File: config.mk
export PLATFORM = asap7
export DESIGN_NAME = pipeline_hazard_ctrl_flat
export DESIGN_NICKNAME = d
export VERILOG_FILES = /design/src/rtl/pipeline_hazard_ctrl_if.sv /design/src/rtl/pipeline_hazard_ctrl.sv /design/src/flat_wrapper.sv
export SDC_FILE = /design/constraint.sdc
export NUM_CORES = 1
export LEC_CHECK = 0
export BUFFER_PORTS_ARGS = -buffer_cell BUFx2_ASAP7_75t_R
export CORE_UTILIZATION = 50
export CORNER = BC
export CTS_CLUSTER_DIAMETER = 40
export DETAILED_ROUTE_END_ITERATION = 6
export GPL_TIMING_DRIVEN = 0
export PLACE_DENSITY = 0.88
export SYNTH_ARGS = -nofsm -noshare
export SYNTH_HDL_FRONTEND = slang
export SYNTH_SLANG_ARGS = --single-unit
File: constraint.sdc
# times in ps, capacitances in fF
create_clock -name clk -period 250 [get_ports clk]
set_clock_uncertainty 5 [all_clocks]
set_input_delay 12.5 -clock clk [delete_from_list [all_inputs] [get_ports clk]]
set_output_delay 12.5 -clock clk [all_outputs]
set_load 1 [all_outputs]
File: src/rtl/pipeline_hazard_ctrl_if.sv
// rtl/pipeline_hazard_ctrl_if.sv - hazard controller bundle: pipeline status in, stall/flush/perf out
// Ports (signals):
//   id_valid, id_rs1, id_rs2, id_use_rs1, id_use_rs2     ID-stage operand info
//   ex_valid, ex_mem_read, ex_rd, ex_muldiv, ex_redirect  EX-stage info
//   imem_ready, mem_req, dmem_ready                       memory wait states
//   pc_stall, *_stall, *_flush                            pipeline register control
//   muldiv_busy, stall_count, redirect_count              status / perf counters
// master: pipeline side (drives status), slave: hazard controller.
interface pipeline_hazard_ctrl_if #(
  parameter int CNT_W = 32
);
  logic             id_valid;
  logic [4:0]       id_rs1;
  logic [4:0]       id_rs2;
  logic             id_use_rs1;
  logic             id_use_rs2;
  logic             ex_valid;
  logic             ex_mem_read;
  logic [4:0]       ex_rd;
  logic             ex_muldiv;
  logic             ex_redirect;
  logic             imem_ready;
  logic             mem_req;
  logic             dmem_ready;
  logic             pc_stall;
  logic             if_id_stall;
  logic             if_id_flush;
  logic             id_ex_stall;
  logic             id_ex_flush;
  logic             ex_mem_stall;
  logic             ex_mem_flush;
  logic             muldiv_busy;
  logic [CNT_W-1:0] stall_count;
  logic [CNT_W-1:0] redirect_count;

  modport master (
    output id_valid, id_rs1, id_rs2, id_use_rs1, id_use_rs2,
    output ex_valid, ex_mem_read, ex_rd, ex_muldiv, ex_redirect,
    output imem_ready, mem_req, dmem_ready,
    input  pc_stall, if_id_stall, if_id_flush, id_ex_stall, id_ex_flush,
    input  ex_mem_stall, ex_mem_flush, muldiv_busy, stall_count, redirect_count
  );

  modport slave (
    input  id_valid, id_rs1, id_rs2, id_use_rs1, id_use_rs2,
    input  ex_valid, ex_mem_read, ex_rd, ex_muldiv, ex_redirect,
    input  imem_ready, mem_req, dmem_ready,
    output pc_stall, if_id_stall, if_id_flush, id_ex_stall, id_ex_flush,
    output ex_mem_stall, ex_mem_flush, muldiv_busy, stall_count, redirect_count
  );
endinterface

File: src/rtl/pipeline_hazard_ctrl.sv
// rtl/pipeline_hazard_ctrl.sv - prioritized stall/flush controller for the 5-stage core
// Ports:
//   clk      in  clock
//   reset_n  in  asynchronous active-low reset
//   hz       slave modport of pipeline_hazard_ctrl_if (status in, stall/flush/counters out)
// Params: MULDIV_LAT (>=1) cycles a mul/div occupies EX, CNT_W perf counter width.
module pipeline_hazard_ctrl #(
  parameter int MULDIV_LAT = 4,
  parameter int CNT_W      = 32
) (
  input  logic                 clk,
  input  logic                 reset_n,
  pipeline_hazard_ctrl_if.slave hz
);

  localparam int CW       = $clog2(MULDIV_LAT) + 1;
  // The trigger cycle is the first EX cycle and the cnt==0 cycle is the last,
  // so the counter is loaded with LAT-2 to span exactly MULDIV_LAT cycles.
  localparam int LOAD_VAL = (MULDIV_LAT >= 2) ? MULDIV_LAT - 2 : 0;

  typedef enum logic {
    ST_IDLE = 1'b0,
    ST_BUSY = 1'b1
  } state_e;

  state_e           state_q, state_d;
  logic [CW-1:0]    cnt_q, cnt_d;
  logic [CNT_W-1:0] stall_cnt_q, stall_cnt_d;
  logic [CNT_W-1:0] redir_cnt_q, redir_cnt_d;

  logic mem_wait, load_use, fetch_wait, md_stall;
  logic rs1_hit, rs2_hit;
  logic pc_stall, if_id_stall, if_id_flush, id_ex_stall, id_ex_flush;
  logic ex_mem_stall, ex_mem_flush, redirect_taken;

  always_comb begin
    mem_wait   = hz.mem_req & ~hz.dmem_ready;
    fetch_wait = ~hz.imem_ready;
    rs1_hit    = hz.id_use_rs1 & (hz.id_rs1 == hz.ex_rd);
    rs2_hit    = hz.id_use_rs2 & (hz.id_rs2 == hz.ex_rd);
    load_use   = hz.ex_valid & hz.ex_mem_read & (hz.ex_rd != 5'd0) &
                 hz.id_valid & (rs1_hit | rs2_hit);
  end

  // Mul/div occupancy FSM
  always_comb begin
    state_d  = state_q;
    cnt_d    = cnt_q;
    md_stall = 1'b0;
    if (MULDIV_LAT > 1) begin
      case (state_q)
        ST_IDLE: begin
          if (hz.ex_valid && hz.ex_muldiv && !mem_wait) begin
            md_stall = 1'b1;
            state_d  = ST_BUSY;
            cnt_d    = CW'(LOAD_VAL);
          end
        end
        ST_BUSY: begin
          if (cnt_q != '0) begin
            // Counting continues through a memory freeze.
            md_stall = 1'b1;
            cnt_d    = cnt_q - CW'(1);
          end else if (!mem_wait) begin
            state_d = ST_IDLE;
          end
          // cnt==0 under mem_wait: linger in BUSY without stalling or re-arming.
        end
        default: begin
          state_d = ST_IDLE;
          cnt_d   = '0;
        end
      endcase
    end
  end

  // Priority resolution: exactly one rule wins each cycle.
  always_comb begin
    pc_stall       = 1'b0;
    if_id_stall    = 1'b0;
    if_id_flush    = 1'b0;
    id_ex_stall    = 1'b0;
    id_ex_flush    = 1'b0;
    ex_mem_stall   = 1'b0;
    ex_mem_flush   = 1'b0;
    redirect_taken = 1'b0;
    if (!reset_n) begin
      if_id_flush  = 1'b1;
      id_ex_flush  = 1'b1;
      ex_mem_flush = 1'b1;
    end else if (mem_wait) begin
      pc_stall     = 1'b1;
      if_id_stall  = 1'b1;
      id_ex_stall  = 1'b1;
      ex_mem_stall = 1'b1;
    end else if (md_stall) begin
      pc_stall     = 1'b1;
      if_id_stall  = 1'b1;
      id_ex_stall  = 1'b1;
      ex_mem_flush = 1'b1;
    end else if (hz.ex_redirect) begin
      if_id_flush    = 1'b1;
      id_ex_flush    = 1'b1;
      redirect_taken = 1'b1;
    end else if (load_use) begin
      pc_stall    = 1'b1;
      if_id_stall = 1'b1;
      id_ex_flush = 1'b1;
    end else if (fetch_wait) begin
      pc_stall    = 1'b1;
      if_id_flush = 1'b1;
    end
  end

  always_comb begin
    stall_cnt_d = stall_cnt_q;
    redir_cnt_d = redir_cnt_q;
    if (pc_stall && (stall_cnt_q != '1)) begin
      stall_cnt_d = stall_cnt_q + CNT_W'(1);
    end
    if (redirect_taken && (redir_cnt_q != '1)) begin
      redir_cnt_d = redir_cnt_q + CNT_W'(1);
    end
  end

  always_ff @(posedge clk or negedge reset_n) begin
    if (!reset_n) begin
      state_q     <= ST_IDLE;
      cnt_q       <= '0;
      stall_cnt_q <= '0;
      redir_cnt_q <= '0;
    end else begin
      state_q     <= state_d;
      cnt_q       <= cnt_d;
      stall_cnt_q <= stall_cnt_d;
      redir_cnt_q <= redir_cnt_d;
    end
  end

  assign hz.pc_stall       = pc_stall;
  assign hz.if_id_stall    = if_id_stall;
  assign hz.if_id_flush    = if_id_flush;
  assign hz.id_ex_stall    = id_ex_stall;
  assign hz.id_ex_flush    = id_ex_flush;
  assign hz.ex_mem_stall   = ex_mem_stall;
  assign hz.ex_mem_flush   = ex_mem_flush;
  assign hz.muldiv_busy    = (state_q == ST_BUSY);
  assign hz.stall_count    = stall_cnt_q;
  assign hz.redirect_count = redir_cnt_q;

endmodule

File: src/flat_wrapper.sv
// flat-port wrapper written by rule: the top's interface ports become plain ports
module pipeline_hazard_ctrl_flat 
#(
  parameter int MULDIV_LAT = 4,
  parameter int CNT_W      = 32
)
  (clk, reset_n, hz_id_valid, hz_id_rs1, hz_id_rs2, hz_id_use_rs1, hz_id_use_rs2, hz_ex_valid, hz_ex_mem_read, hz_ex_rd, hz_ex_muldiv, hz_ex_redirect, hz_imem_ready, hz_mem_req, hz_dmem_ready, hz_pc_stall, hz_if_id_stall, hz_if_id_flush, hz_id_ex_stall, hz_id_ex_flush, hz_ex_mem_stall, hz_ex_mem_flush, hz_muldiv_busy, hz_stall_count, hz_redirect_count);
  pipeline_hazard_ctrl_if #(.CNT_W(CNT_W)) hz_i ();
  input  logic clk;
  input  logic reset_n;
  input wire logic [$bits(hz_i.id_valid)-1:0] hz_id_valid;
  input wire logic [$bits(hz_i.id_rs1)-1:0] hz_id_rs1;
  input wire logic [$bits(hz_i.id_rs2)-1:0] hz_id_rs2;
  input wire logic [$bits(hz_i.id_use_rs1)-1:0] hz_id_use_rs1;
  input wire logic [$bits(hz_i.id_use_rs2)-1:0] hz_id_use_rs2;
  input wire logic [$bits(hz_i.ex_valid)-1:0] hz_ex_valid;
  input wire logic [$bits(hz_i.ex_mem_read)-1:0] hz_ex_mem_read;
  input wire logic [$bits(hz_i.ex_rd)-1:0] hz_ex_rd;
  input wire logic [$bits(hz_i.ex_muldiv)-1:0] hz_ex_muldiv;
  input wire logic [$bits(hz_i.ex_redirect)-1:0] hz_ex_redirect;
  input wire logic [$bits(hz_i.imem_ready)-1:0] hz_imem_ready;
  input wire logic [$bits(hz_i.mem_req)-1:0] hz_mem_req;
  input wire logic [$bits(hz_i.dmem_ready)-1:0] hz_dmem_ready;
  output wire logic [$bits(hz_i.pc_stall)-1:0] hz_pc_stall;
  output wire logic [$bits(hz_i.if_id_stall)-1:0] hz_if_id_stall;
  output wire logic [$bits(hz_i.if_id_flush)-1:0] hz_if_id_flush;
  output wire logic [$bits(hz_i.id_ex_stall)-1:0] hz_id_ex_stall;
  output wire logic [$bits(hz_i.id_ex_flush)-1:0] hz_id_ex_flush;
  output wire logic [$bits(hz_i.ex_mem_stall)-1:0] hz_ex_mem_stall;
  output wire logic [$bits(hz_i.ex_mem_flush)-1:0] hz_ex_mem_flush;
  output wire logic [$bits(hz_i.muldiv_busy)-1:0] hz_muldiv_busy;
  output wire logic [$bits(hz_i.stall_count)-1:0] hz_stall_count;
  output wire logic [$bits(hz_i.redirect_count)-1:0] hz_redirect_count;
  assign hz_i.id_valid = hz_id_valid;
  assign hz_i.id_rs1 = hz_id_rs1;
  assign hz_i.id_rs2 = hz_id_rs2;
  assign hz_i.id_use_rs1 = hz_id_use_rs1;
  assign hz_i.id_use_rs2 = hz_id_use_rs2;
  assign hz_i.ex_valid = hz_ex_valid;
  assign hz_i.ex_mem_read = hz_ex_mem_read;
  assign hz_i.ex_rd = hz_ex_rd;
  assign hz_i.ex_muldiv = hz_ex_muldiv;
  assign hz_i.ex_redirect = hz_ex_redirect;
  assign hz_i.imem_ready = hz_imem_ready;
  assign hz_i.mem_req = hz_mem_req;
  assign hz_i.dmem_ready = hz_dmem_ready;
  assign hz_pc_stall = hz_i.pc_stall;
  assign hz_if_id_stall = hz_i.if_id_stall;
  assign hz_if_id_flush = hz_i.if_id_flush;
  assign hz_id_ex_stall = hz_i.id_ex_stall;
  assign hz_id_ex_flush = hz_i.id_ex_flush;
  assign hz_ex_mem_stall = hz_i.ex_mem_stall;
  assign hz_ex_mem_flush = hz_i.ex_mem_flush;
  assign hz_muldiv_busy = hz_i.muldiv_busy;
  assign hz_stall_count = hz_i.stall_count;
  assign hz_redirect_count = hz_i.redirect_count;
  pipeline_hazard_ctrl #(.MULDIV_LAT(MULDIV_LAT), .CNT_W(CNT_W)) u_core (.clk(clk), .reset_n(reset_n), .hz(hz_i));
endmodule
# [Word-level counts from Yosys, hierarchy flattened]
# Cells that the tools add are included.
[totals] out_inout_bits=72 inputBits=27 elab_cells=70 reg_bits=68
[classes] n_eq_ne=6 n_reduce_logical=8 n_addsub=3 muxes=39 bitwise_logic=10
[op_table] operator="32-bit by 1-bit adder with 32-bit output (second input constant)" n=2
[op_table] operator="32-bit inequality test (second input constant)" n=2
[op_table] operator="1-bit two-way mux" n=34
[op_table] operator="5-bit equality test" n=2
[op_table] operator="1-bit bitwise AND" n=7
[op_table] operator="3-bit two-way mux" n=2
[op_table] operator="3-bit one-hot mux with 2 select lines" n=1
[op_table] operator="5-bit nonzero test" n=1
[op_table] operator="1-bit logical AND" n=4
[op_table] operator="1-bit one-hot mux with 2 select lines" n=2
[op_table] operator="3-bit nonzero test" n=1
[op_table] operator="3-bit by 1-bit subtractor with 3-bit output (second input constant)" n=1
[op_table] operator="2-bit by 1-bit inequality test with 1-bit output (second input constant)" n=1
[op_table] operator="2-bit inequality test (second input constant)" n=1
[op_table] operator="1-bit inverter" n=2
[op_table] operator="2-bit AND reduction" n=1
[op_table] operator="1-bit zero test" n=1
[op_table] operator="1-bit bitwise OR" n=1

# [Logic depth before layout (Yosys ltp)]
# Gate-level depths: netlist of run 1.
[logic_depth] depth_word=10 ltp_mapped=10

# [Worst setup path before layout of run 1]
# No wires, ideal clock.
[synth_path] kind="register -> register" start="reg u_core.stall_cnt_q[0] (netlist: u_core.hz.stall_count[0])" end="reg u_core.stall_cnt_q[7] (netlist: u_core.hz.stall_count[7])" path_buffers=1 arrival_ps=267.1 setup_ps=14.7 synth_period_minus_slack_ps=286.7 path_slack_ps=-36.7 stages_incl_launch_ff=8 cell_sequence="DFFASRHQNx1 OR4x1 OR5x1 OR3x1 NOR3x1 BUFx2 NOR3x1 XNOR2x2"
[synth_via] elab_chain_len=2 elab_cells_between_ends=3 classes_between="add/sub (1); eq/ne (1); reduce/logical (1)"
[synth_lines] item="start, declared" line_no="pipeline_hazard_ctrl.sv:28" rtl="logic [CNT_W-1:0] stall_cnt_q, stall_cnt_d;"
[synth_lines] item="start signal, assigned" line_no="pipeline_hazard_ctrl.sv:135" rtl="stall_cnt_q <= stall_cnt_d;"
[synth_lines] item="parallel branches: the longest is 2 deep, another holds 32-bit by 1-bit adder with 32-bit output"
# Parallel ways; which one is timed is not known.
# A chain may end at the register's enable or synchronous reset.

# [Worst setup path in the final report of run 1]
[layout_path] start="reg u_core.redir_cnt_q[2] (netlist: u_core.hz.redirect_count[2])" end="reg u_core.redir_cnt_q[22] (netlist: u_core.hz.redirect_count[22])"
[layout_via] elab_chain_len=2 elab_cells_between_ends=3 classes_between="add/sub (1); eq/ne (1); reduce/logical (1)"
[layout_lines] item="start, declared" line_no="pipeline_hazard_ctrl.sv:29" rtl="logic [CNT_W-1:0] redir_cnt_q, redir_cnt_d;"
[layout_lines] item="start signal, assigned" line_no="pipeline_hazard_ctrl.sv:136" rtl="redir_cnt_q <= redir_cnt_d;"
[layout_lines] item="parallel branches: the longest is 2 deep, another holds 32-bit by 1-bit adder with 32-bit output"
# Parallel ways; which one is timed is not known.

==> results_dict.tcl, run 1 <==
set metrics [dict create \
    status "complete, but fails checks" \
    violations_in_the_final_reports "negative setup slack" \
    final_hold_viol_count 0 \
    p_clk_frac 0.182 \
    power.static_leakage_nw 41.4 \
    switching_share 0.349 \
    grt_use_m2 0.180 \
    data_required_time_of_the_critical_path_ps 280 \
    worst-path-buf-inv 1 \
    cts.reportedPaths.clkPinSlew_ps 24 \
    seqPwrFrac 0.377 \
    finalWorstPathRequiredPeriod_ps 279 \
    report.final.slew_viol_count 0 \
    synth_comb_area_leader "simple AND/OR/NAND/NOR gates" \
    num-fill-cells 512 \
    fin_nets 622 \
    period_share 1.12 \
    gp_congestion 0.541 \
    cts-buffers-inserted 9 \
    core_area_um2 106 \
    mostFrequentLayoutCell "BUFx2_ASAP7_75t_R" \
    hpwlAfterDp_um 848 \
    setup_slack_ps -29.4 \
    route.vias.total 4197 \
    comb_power_share 0.441 \
    cts_htree_levels 3 \
    maxClockFrequency_ghz 3.58 \
    port-buffer-count 98 \
    crit_arrival_ps 309 \
    cp_top_family "simple AND/OR/NAND/NOR gates" \
    initial_core_util 0.511 \
    powerDensity_nw_per_um2 17500 \
    grt_start_max_net_pins 74 \
    route.detailed.vias_per_inst 6.22 \
    postSynthRegisterBits 68 \
    grt-ovfl-total 0 \
    postRouteWirelength_um 1190 \
    crit_path_cell_trace "OR3x1, OR4x1, OR4x1, OR5x2, OR3x1, BUFx6f, OR4x1, XNOR2x1" \
    timing.max_cap.violations 0 \
    pin_count 99 \
    worst_path_max_delay_cell "DFFASRHQNx1_ASAP7_75t_R" \
    worstSetupStartpointType "flip-flop" \
    m3_usage 0.203 \
    critPathCaptureType "flip-flop" \
    detailedRoute.firstIterationViolations 58 \
    die_height_um 12.4 \
    mostFrequentLayoutCells "BUFx2_ASAP7_75t_R, INVx1_ASAP7_75t_R, DFFASRHQNx1_ASAP7_75t_R, TIEHIx1_ASAP7_75t_R, BUFx3_ASAP7_75t_R" \
    grt_pass1_wl_um 1840 \
    synthSimpleGateAreaFrac 0.215 \
    std_cell_rows 38 \
    cts_tree "done" \
    worst_skew_pair.late_latency_ps 45 \
    routed_wire_length_per_instance_um 1.76 \
    detailed_place.area_um2 67.2 \
    insertedDiodeCount 0 \
    mean_area_per_synthesized_cell_um2 0.150 \
    synth.cell_area_um2 54.4 \
    ant_nets 0 \
    grt_use_total 0.0929 \
    path_class "reg2reg" \
    dieArea_um2 155 \
    finalCoreUtilization 0.695 \
    max-vdd-ir-drop_v 0.0104 \
    synth-seq-area-share 0.474 \
    worstMarginPinSlew_ps 165 \
    internal_power_w 0.000844 \
    grt_most_used_layer "M3" \
    min_path_type "in2reg" \
    setup_viol 21 \
    chipWidth_um 12.4 \
    max-slew-margin-rel 0.486 \
    grt_setup_unrepaired "yes" \
    cell_mode_on_critical_path "OR4x1_ASAP7_75t_R" \
    final_layout_size_suffix_gt1_frac 0.461 \
    cts_max_path_buffers 2 \
    first_global_vias 4094 \
    drt-pass1-iter-count 3 \
    number_of_distinct_library_cells_after_synthesis 28 \
    synth_xor_area_frac 0.163 \
    numClockSinks 68 \
    layout-area-overhead-vs-synth_pct 36.0 \
    clk_root_buffer_cell "BUFx2_ASAP7_75t_R" \
    netlist_instances 363 \
    synth_compound_area_frac 0.0734 \
    max_stage_delay_ps 47 \
    global_route.usage.m4 0.0329 \
    power_switching_w 0.000453 \
    post-route-cell-area_um2 74.0 \
    synth-warning-count 1 \
    worst-path-max-fanout 6 \
    adder_and_majority_gate_portion_of_the_synthesized_area 0 \
    drcViolationCount 0 \
]
-- per-layer routing --
metal / vias up / routed length [um]
M6: 0 / 0
M2: 2240 / 360
M5: 0 / 61
M4: 66 / 137
M3: 316 / 631
M1: 1575 / -
M7: - / 0
-- state kept, by name, indices dropped and copies added, names as in the netlist --
| name | cells |
|---|---|
| u_core.hz.stall_count | 32 |
| u_core.hz.redirect_count | 32 |
| u_core.cnt_q | 3 |
| u_core.hz.muldiv_busy | 1 |
-- power by group through the flow --
stage	logic, W	clock network [W]	registers, W
after floorplan	0.000315	0	0.000503
after global placement	0.000437	0	0.000512
after detailed placement	0.000446	0	0.000515
after CTS	0.000546	0.000238	0.000487
after global routing	0.000596	0.000251	0.000493
final	0.000572	0.000237	0.000488
-- final timing paths --
kind                                        startpoint  slack [ps]  cells past startpoint                      endpoint
max                        u_core.hz.redirect_count[2]         -29                      8  u_core.hz.redirect_count[22]
min                                        hz_ex_valid           4                      4               u_core.cnt_q[2]
max reg2reg                u_core.hz.redirect_count[2]         -29                      8  u_core.hz.redirect_count[22]
min reg2reg                  u_core.hz.stall_count[31]          35                      1     u_core.hz.stall_count[31]
max in group asynchronous                      reset_n         169                      4     u_core.hz.stall_count[27]
min in group asynchronous                      reset_n           9                      3      u_core.hz.stall_count[5]
-- cells in the mapped netlist (all sizes together) --
cell,n,area share
OR2,7,0.012
OR4,33,0.063
AOI21,7,0.015
NOR2,9,0.014
NAND2,4,0.0064
OR3,33,0.054
AND4,3,0.0056
AND3,1,0.0016
OA211,1,0.0021
NOR3,5,0.015
OAI21,10,0.021
DFFASRHQN,68,0.47
XNOR2,55,0.16
AO21,7,0.011
BUF,9,0.013
AND2,12,0.019
INV,75,0.060
TIEHI,1,0.00080
AOI22,1,0.0027
AO32,1,0.0021
OA21,10,0.019
OR5,11,0.024
-- worst register-to-register path: stages (launching register included) --
cell and delay, ps:
DFFASRHQNx1_ASAP7_75t_R 47, OR3x1_ASAP7_75t_R 25, OR4x1_ASAP7_75t_R 34, OR4x1_ASAP7_75t_R 30
OR5x2_ASAP7_75t_R 45, OR3x1_ASAP7_75t_R 26, BUFx6f_ASAP7_75t_R 15, OR4x1_ASAP7_75t_R 30
XNOR2x1_ASAP7_75t_R 11
-- logic make-up (layout without fill, tap and decap cells) --
family	Yosys count	after routing
xor gates and xnor gates	55	55
other	1	68
DFF	68	68
AOI/OAI and AO/OA	37	37
buffers and inverters	84	253
and+or+nand+nor	118	118
-- through the flow --
step	instances	TNS (ps)	hold WS [ps]	setup WS, ps	power [W]
2_1_floorplan	430	-644	-9.40	-29.0	0.000819
3_5_place_dp	604	-1903	34.9	-48.7	0.000962
5_1_grt	675	-535	0.311	-33.6	0.00134
3_3_place_gp	604	-1603	34.4	-40.5	0.000949
6_report	675	-428	3.74	-29.4	0.00130
4_1_cts	655	-613	0.0314	-38.4	0.00127
-- layout make-up --
class	instances	area [um^2]	area share
Sequential cell	68	25.8	0.348
Multi-Input combinational cell	210	25.3	0.342
Timing Repair Buffer	156	12.3	0.166
Inverter	75	3.30	0.0445
Tie cell	68	2.97	0.0402
Tap cell	76	2.22	0.0300
Clock buffer	14	1.18	0.0160
Buffer	7	0.889	0.0120
Clock inverter	1	0.0875	0.00118
-- timing repair --
| item | 4_1_cts | 5_1_grt |
|---|---|---|
| endpoints found under the hold margin | 1 | 55 |
| hold buffers | 1 | 5 |
| setup buffers | 36 | 16 |
| resized for setup | 9 | 7 |
| setup endpoints to repair | 64 | 56 |
| pin swaps | 22 | 22 |
No activity file was read; power rests on OpenSTA's default activity.
==> run 2, diff against run 1 <==
--- a/config.mk
+++ b/config.mk
@@ -6,6 +6,7 @@
 export NUM_CORES = 1
 export LEC_CHECK = 0
 export BUFFER_PORTS_ARGS = -buffer_cell BUFx2_ASAP7_75t_R
+export CORE_ASPECT_RATIO = 0.5
 export CORE_UTILIZATION = 50
 export CORNER = BC
 export CTS_CLUSTER_DIAMETER = 40
==> run 2 against run 1 <==
The run ends with negative hold slack, negative setup slack unresolved. Sequential power about the same. Core utilization down 0.35 points. Critical endpoint unchanged. Power up 8.1%. Setup slack better by 0.82 ps. Wire length down 6.6%. Largest cell class unchanged. Sequential cell count unchanged.
==> results_dict.tcl, run 2 (same netlist as run 1, synthesis figures left out) <==
set metrics [dict create \
    status "complete, but fails checks" \
    violations_in_the_final_reports "negative hold slack, negative setup slack" \
    drt-pass1-iter-count 4 \
    cts_max_path_buffers 2 \
    ant_nets 0 \
    chipWidth_um 16.8 \
    std_cell_rows 27 \
    worstSetupStartpointType "flip-flop" \
    grt_pass1_wl_um 1770 \
    hpwlAfterDp_um 802 \
    power.static_leakage_nw 42.8 \
    grt_start_max_net_pins 74 \
    powerDensity_nw_per_um2 18900 \
    cts_htree_levels 3 \
    grt-ovfl-total 0 \
    worst_path_max_delay_cell "DFFASRHQNx1_ASAP7_75t_R" \
    finalWorstPathRequiredPeriod_ps 279 \
    core_area_um2 107 \
    route.detailed.vias_per_inst 6.45 \
    critPathCaptureType "flip-flop" \
    post-route-cell-area_um2 74.1 \
    totalNegativeSetupSlack_ps -389 \
    postRouteWirelength_um 1110 \
    mostFrequentLayoutCells "BUFx2_ASAP7_75t_R, INVx1_ASAP7_75t_R, DFFASRHQNx1_ASAP7_75t_R, TIEHIx1_ASAP7_75t_R" \
    dp_worst_setup_slack_ps -43.0 \
    max-vdd-ir-drop_v 0.00564 \
    pin_count 99 \
    dieArea_um2 157 \
    detailedRoute.firstIterationViolations 119 \
    cell_mode_on_critical_path "OR4x1_ASAP7_75t_R" \
    gp_congestion 0.587 \
    insertedDiodeCount 0 \
    reg2reg_from "u_core.hz.redirect_count[2]" \
    route.vias.total 4203 \
    totalPowerFinal_w 0.00140 \
    numClockSinks 68 \
    crit_arrival_ps 306 \
    cts_tree "done" \
    cp_top_family "simple AND/OR/NAND/NOR gates" \
    first_global_vias 3910 \
    timing.reg2reg.worst_path_depth 8 \
    min_path_type "in2async" \
    cts-buffers-inserted 9 \
    reg2reg_setup_slack_ps -29 \
    setup_slack_ps -28.6 \
    detailed_place.area_um2 66.6 \
    timing.max_cap.violations 0 \
    grt_setup_unrepaired "yes" \
    rr_endpoint "u_core.hz.redirect_count[22]" \
    worstMarginPinSlew_ps 209 \
    report.final.slew_viol_count 0 \
    period_share 1.11 \
    cts.reportedPaths.clkPinSlew_ps 17 \
    fin_nets 620 \
    setup_viol 28 \
    max-slew-margin-rel 0.347 \
    tightest_hold_margin_ps -14.7 \
    initial_core_util 0.508 \
    final_hold_viol_count 16 \
    worst_skew_pair.late_latency_ps 46 \
    worst-path-max-fanout 6 \
    final_layout_size_suffix_gt1_frac 0.457 \
    port-buffer-count 98 \
    drcViolationCount 0 \
    die_height_um 9.38 \
    clk_root_buffer_cell "BUFx4_ASAP7_75t_R" \
    max_stage_delay_ps 45 \
    worst-path-buf-inv 1 \
    finalCoreUtilization 0.692 \
    routed_wire_length_per_instance_um 1.71 \
    crit_path_cell_trace "OR3x1, OR4x1, OR4x1, OR5x2, OR3x1, BUFx6f, OR4x1, XNOR2x1" \
    grt_use_total 0.0872 \
    mostFrequentLayoutCell "BUFx2_ASAP7_75t_R" \
    path_class "reg2reg" \
    layout-area-overhead-vs-synth_pct 36.2 \
    maxClockFrequency_ghz 3.59 \
    data_required_time_of_the_critical_path_ps 277 \
]
run 2: changes by cell type in the layout (fill, tap and decap cells not counted), moves of 2 or more:
| cell | previous run | this run |
|---|---|---|
| BUFx2_ASAP7_75t_R | 115 | 102 |
| BUFx4_ASAP7_75t_R | 0 | 9 |
| BUFx12_ASAP7_75t_R | 1 | 4 |
| BUFx3_ASAP7_75t_R | 53 | 50 |
| BUFx6f_ASAP7_75t_R | 6 | 8 |
run 2: final cells by class:
class	count	area [um^2]
Buffer	7	0.889
Multi-Input combinational cell	210	25.2
Clock inverter	1	0.0875
Clock buffer	15	2.10
Inverter	75	3.28
Timing Repair Buffer	154	12.2
Tie cell	68	2.97
Tap cell	54	1.57
Sequential cell	68	25.8
Fill cell	526	33.0
run 2: repair_timing:
action                                  CTS  global route
endpoints found under the setup margin   63            52
resized for setup                         8             9
hold endpoints to repair                  1            38
gates cloned                              0             2
setup buffers                            33            18
pin swaps                                23            25
hold buffers                              2             1
run 2: worst max-delay path by stage:
stage	start	end	slack [ps]	cells past startpoint
final	u_core.hz.redirect_count[2]	u_core.hz.redirect_count[22]	-29	8
after global placement	u_core.hz.redirect_count[4]	u_core.hz.redirect_count[22]	-42	8
after global routing	u_core.hz.redirect_count[2]	u_core.hz.redirect_count[22]	-35	8
after detailed placement	u_core.hz.redirect_count[4]	u_core.hz.redirect_count[22]	-43	8
after CTS	u_core.hz.redirect_count[2]	u_core.hz.redirect_count[22]	-26	8
after floorplan	u_core.hz.redirect_count[4]	u_core.hz.redirect_count[22]	-29	8
run 2: through the flow:
step / hold slack [ps] / instances
final: -14.7 / 652
after global routing: -10.5 / 652
after CTS: 2.39 / 632
after detailed placement: 35.1 / 582
after global placement: 34.6 / 582
after floorplan: -9.40 / 430
run 2: metal layers:
metal,vias up,GRT usage,wire length [um]
M1,1573,-,-
M2,2254,0.173,368
M7,-,0,0
M5,0,0.0397,77
M3,273,0.182,565
M6,0,0,0
M4,103,0.0322,100
run 2: power by group:
group | internal [W] | switching, W
combinational | 0.000310 | 0.000238
clock | 0.000218 | 0.000145
sequential | 0.000430 | 0.0000609
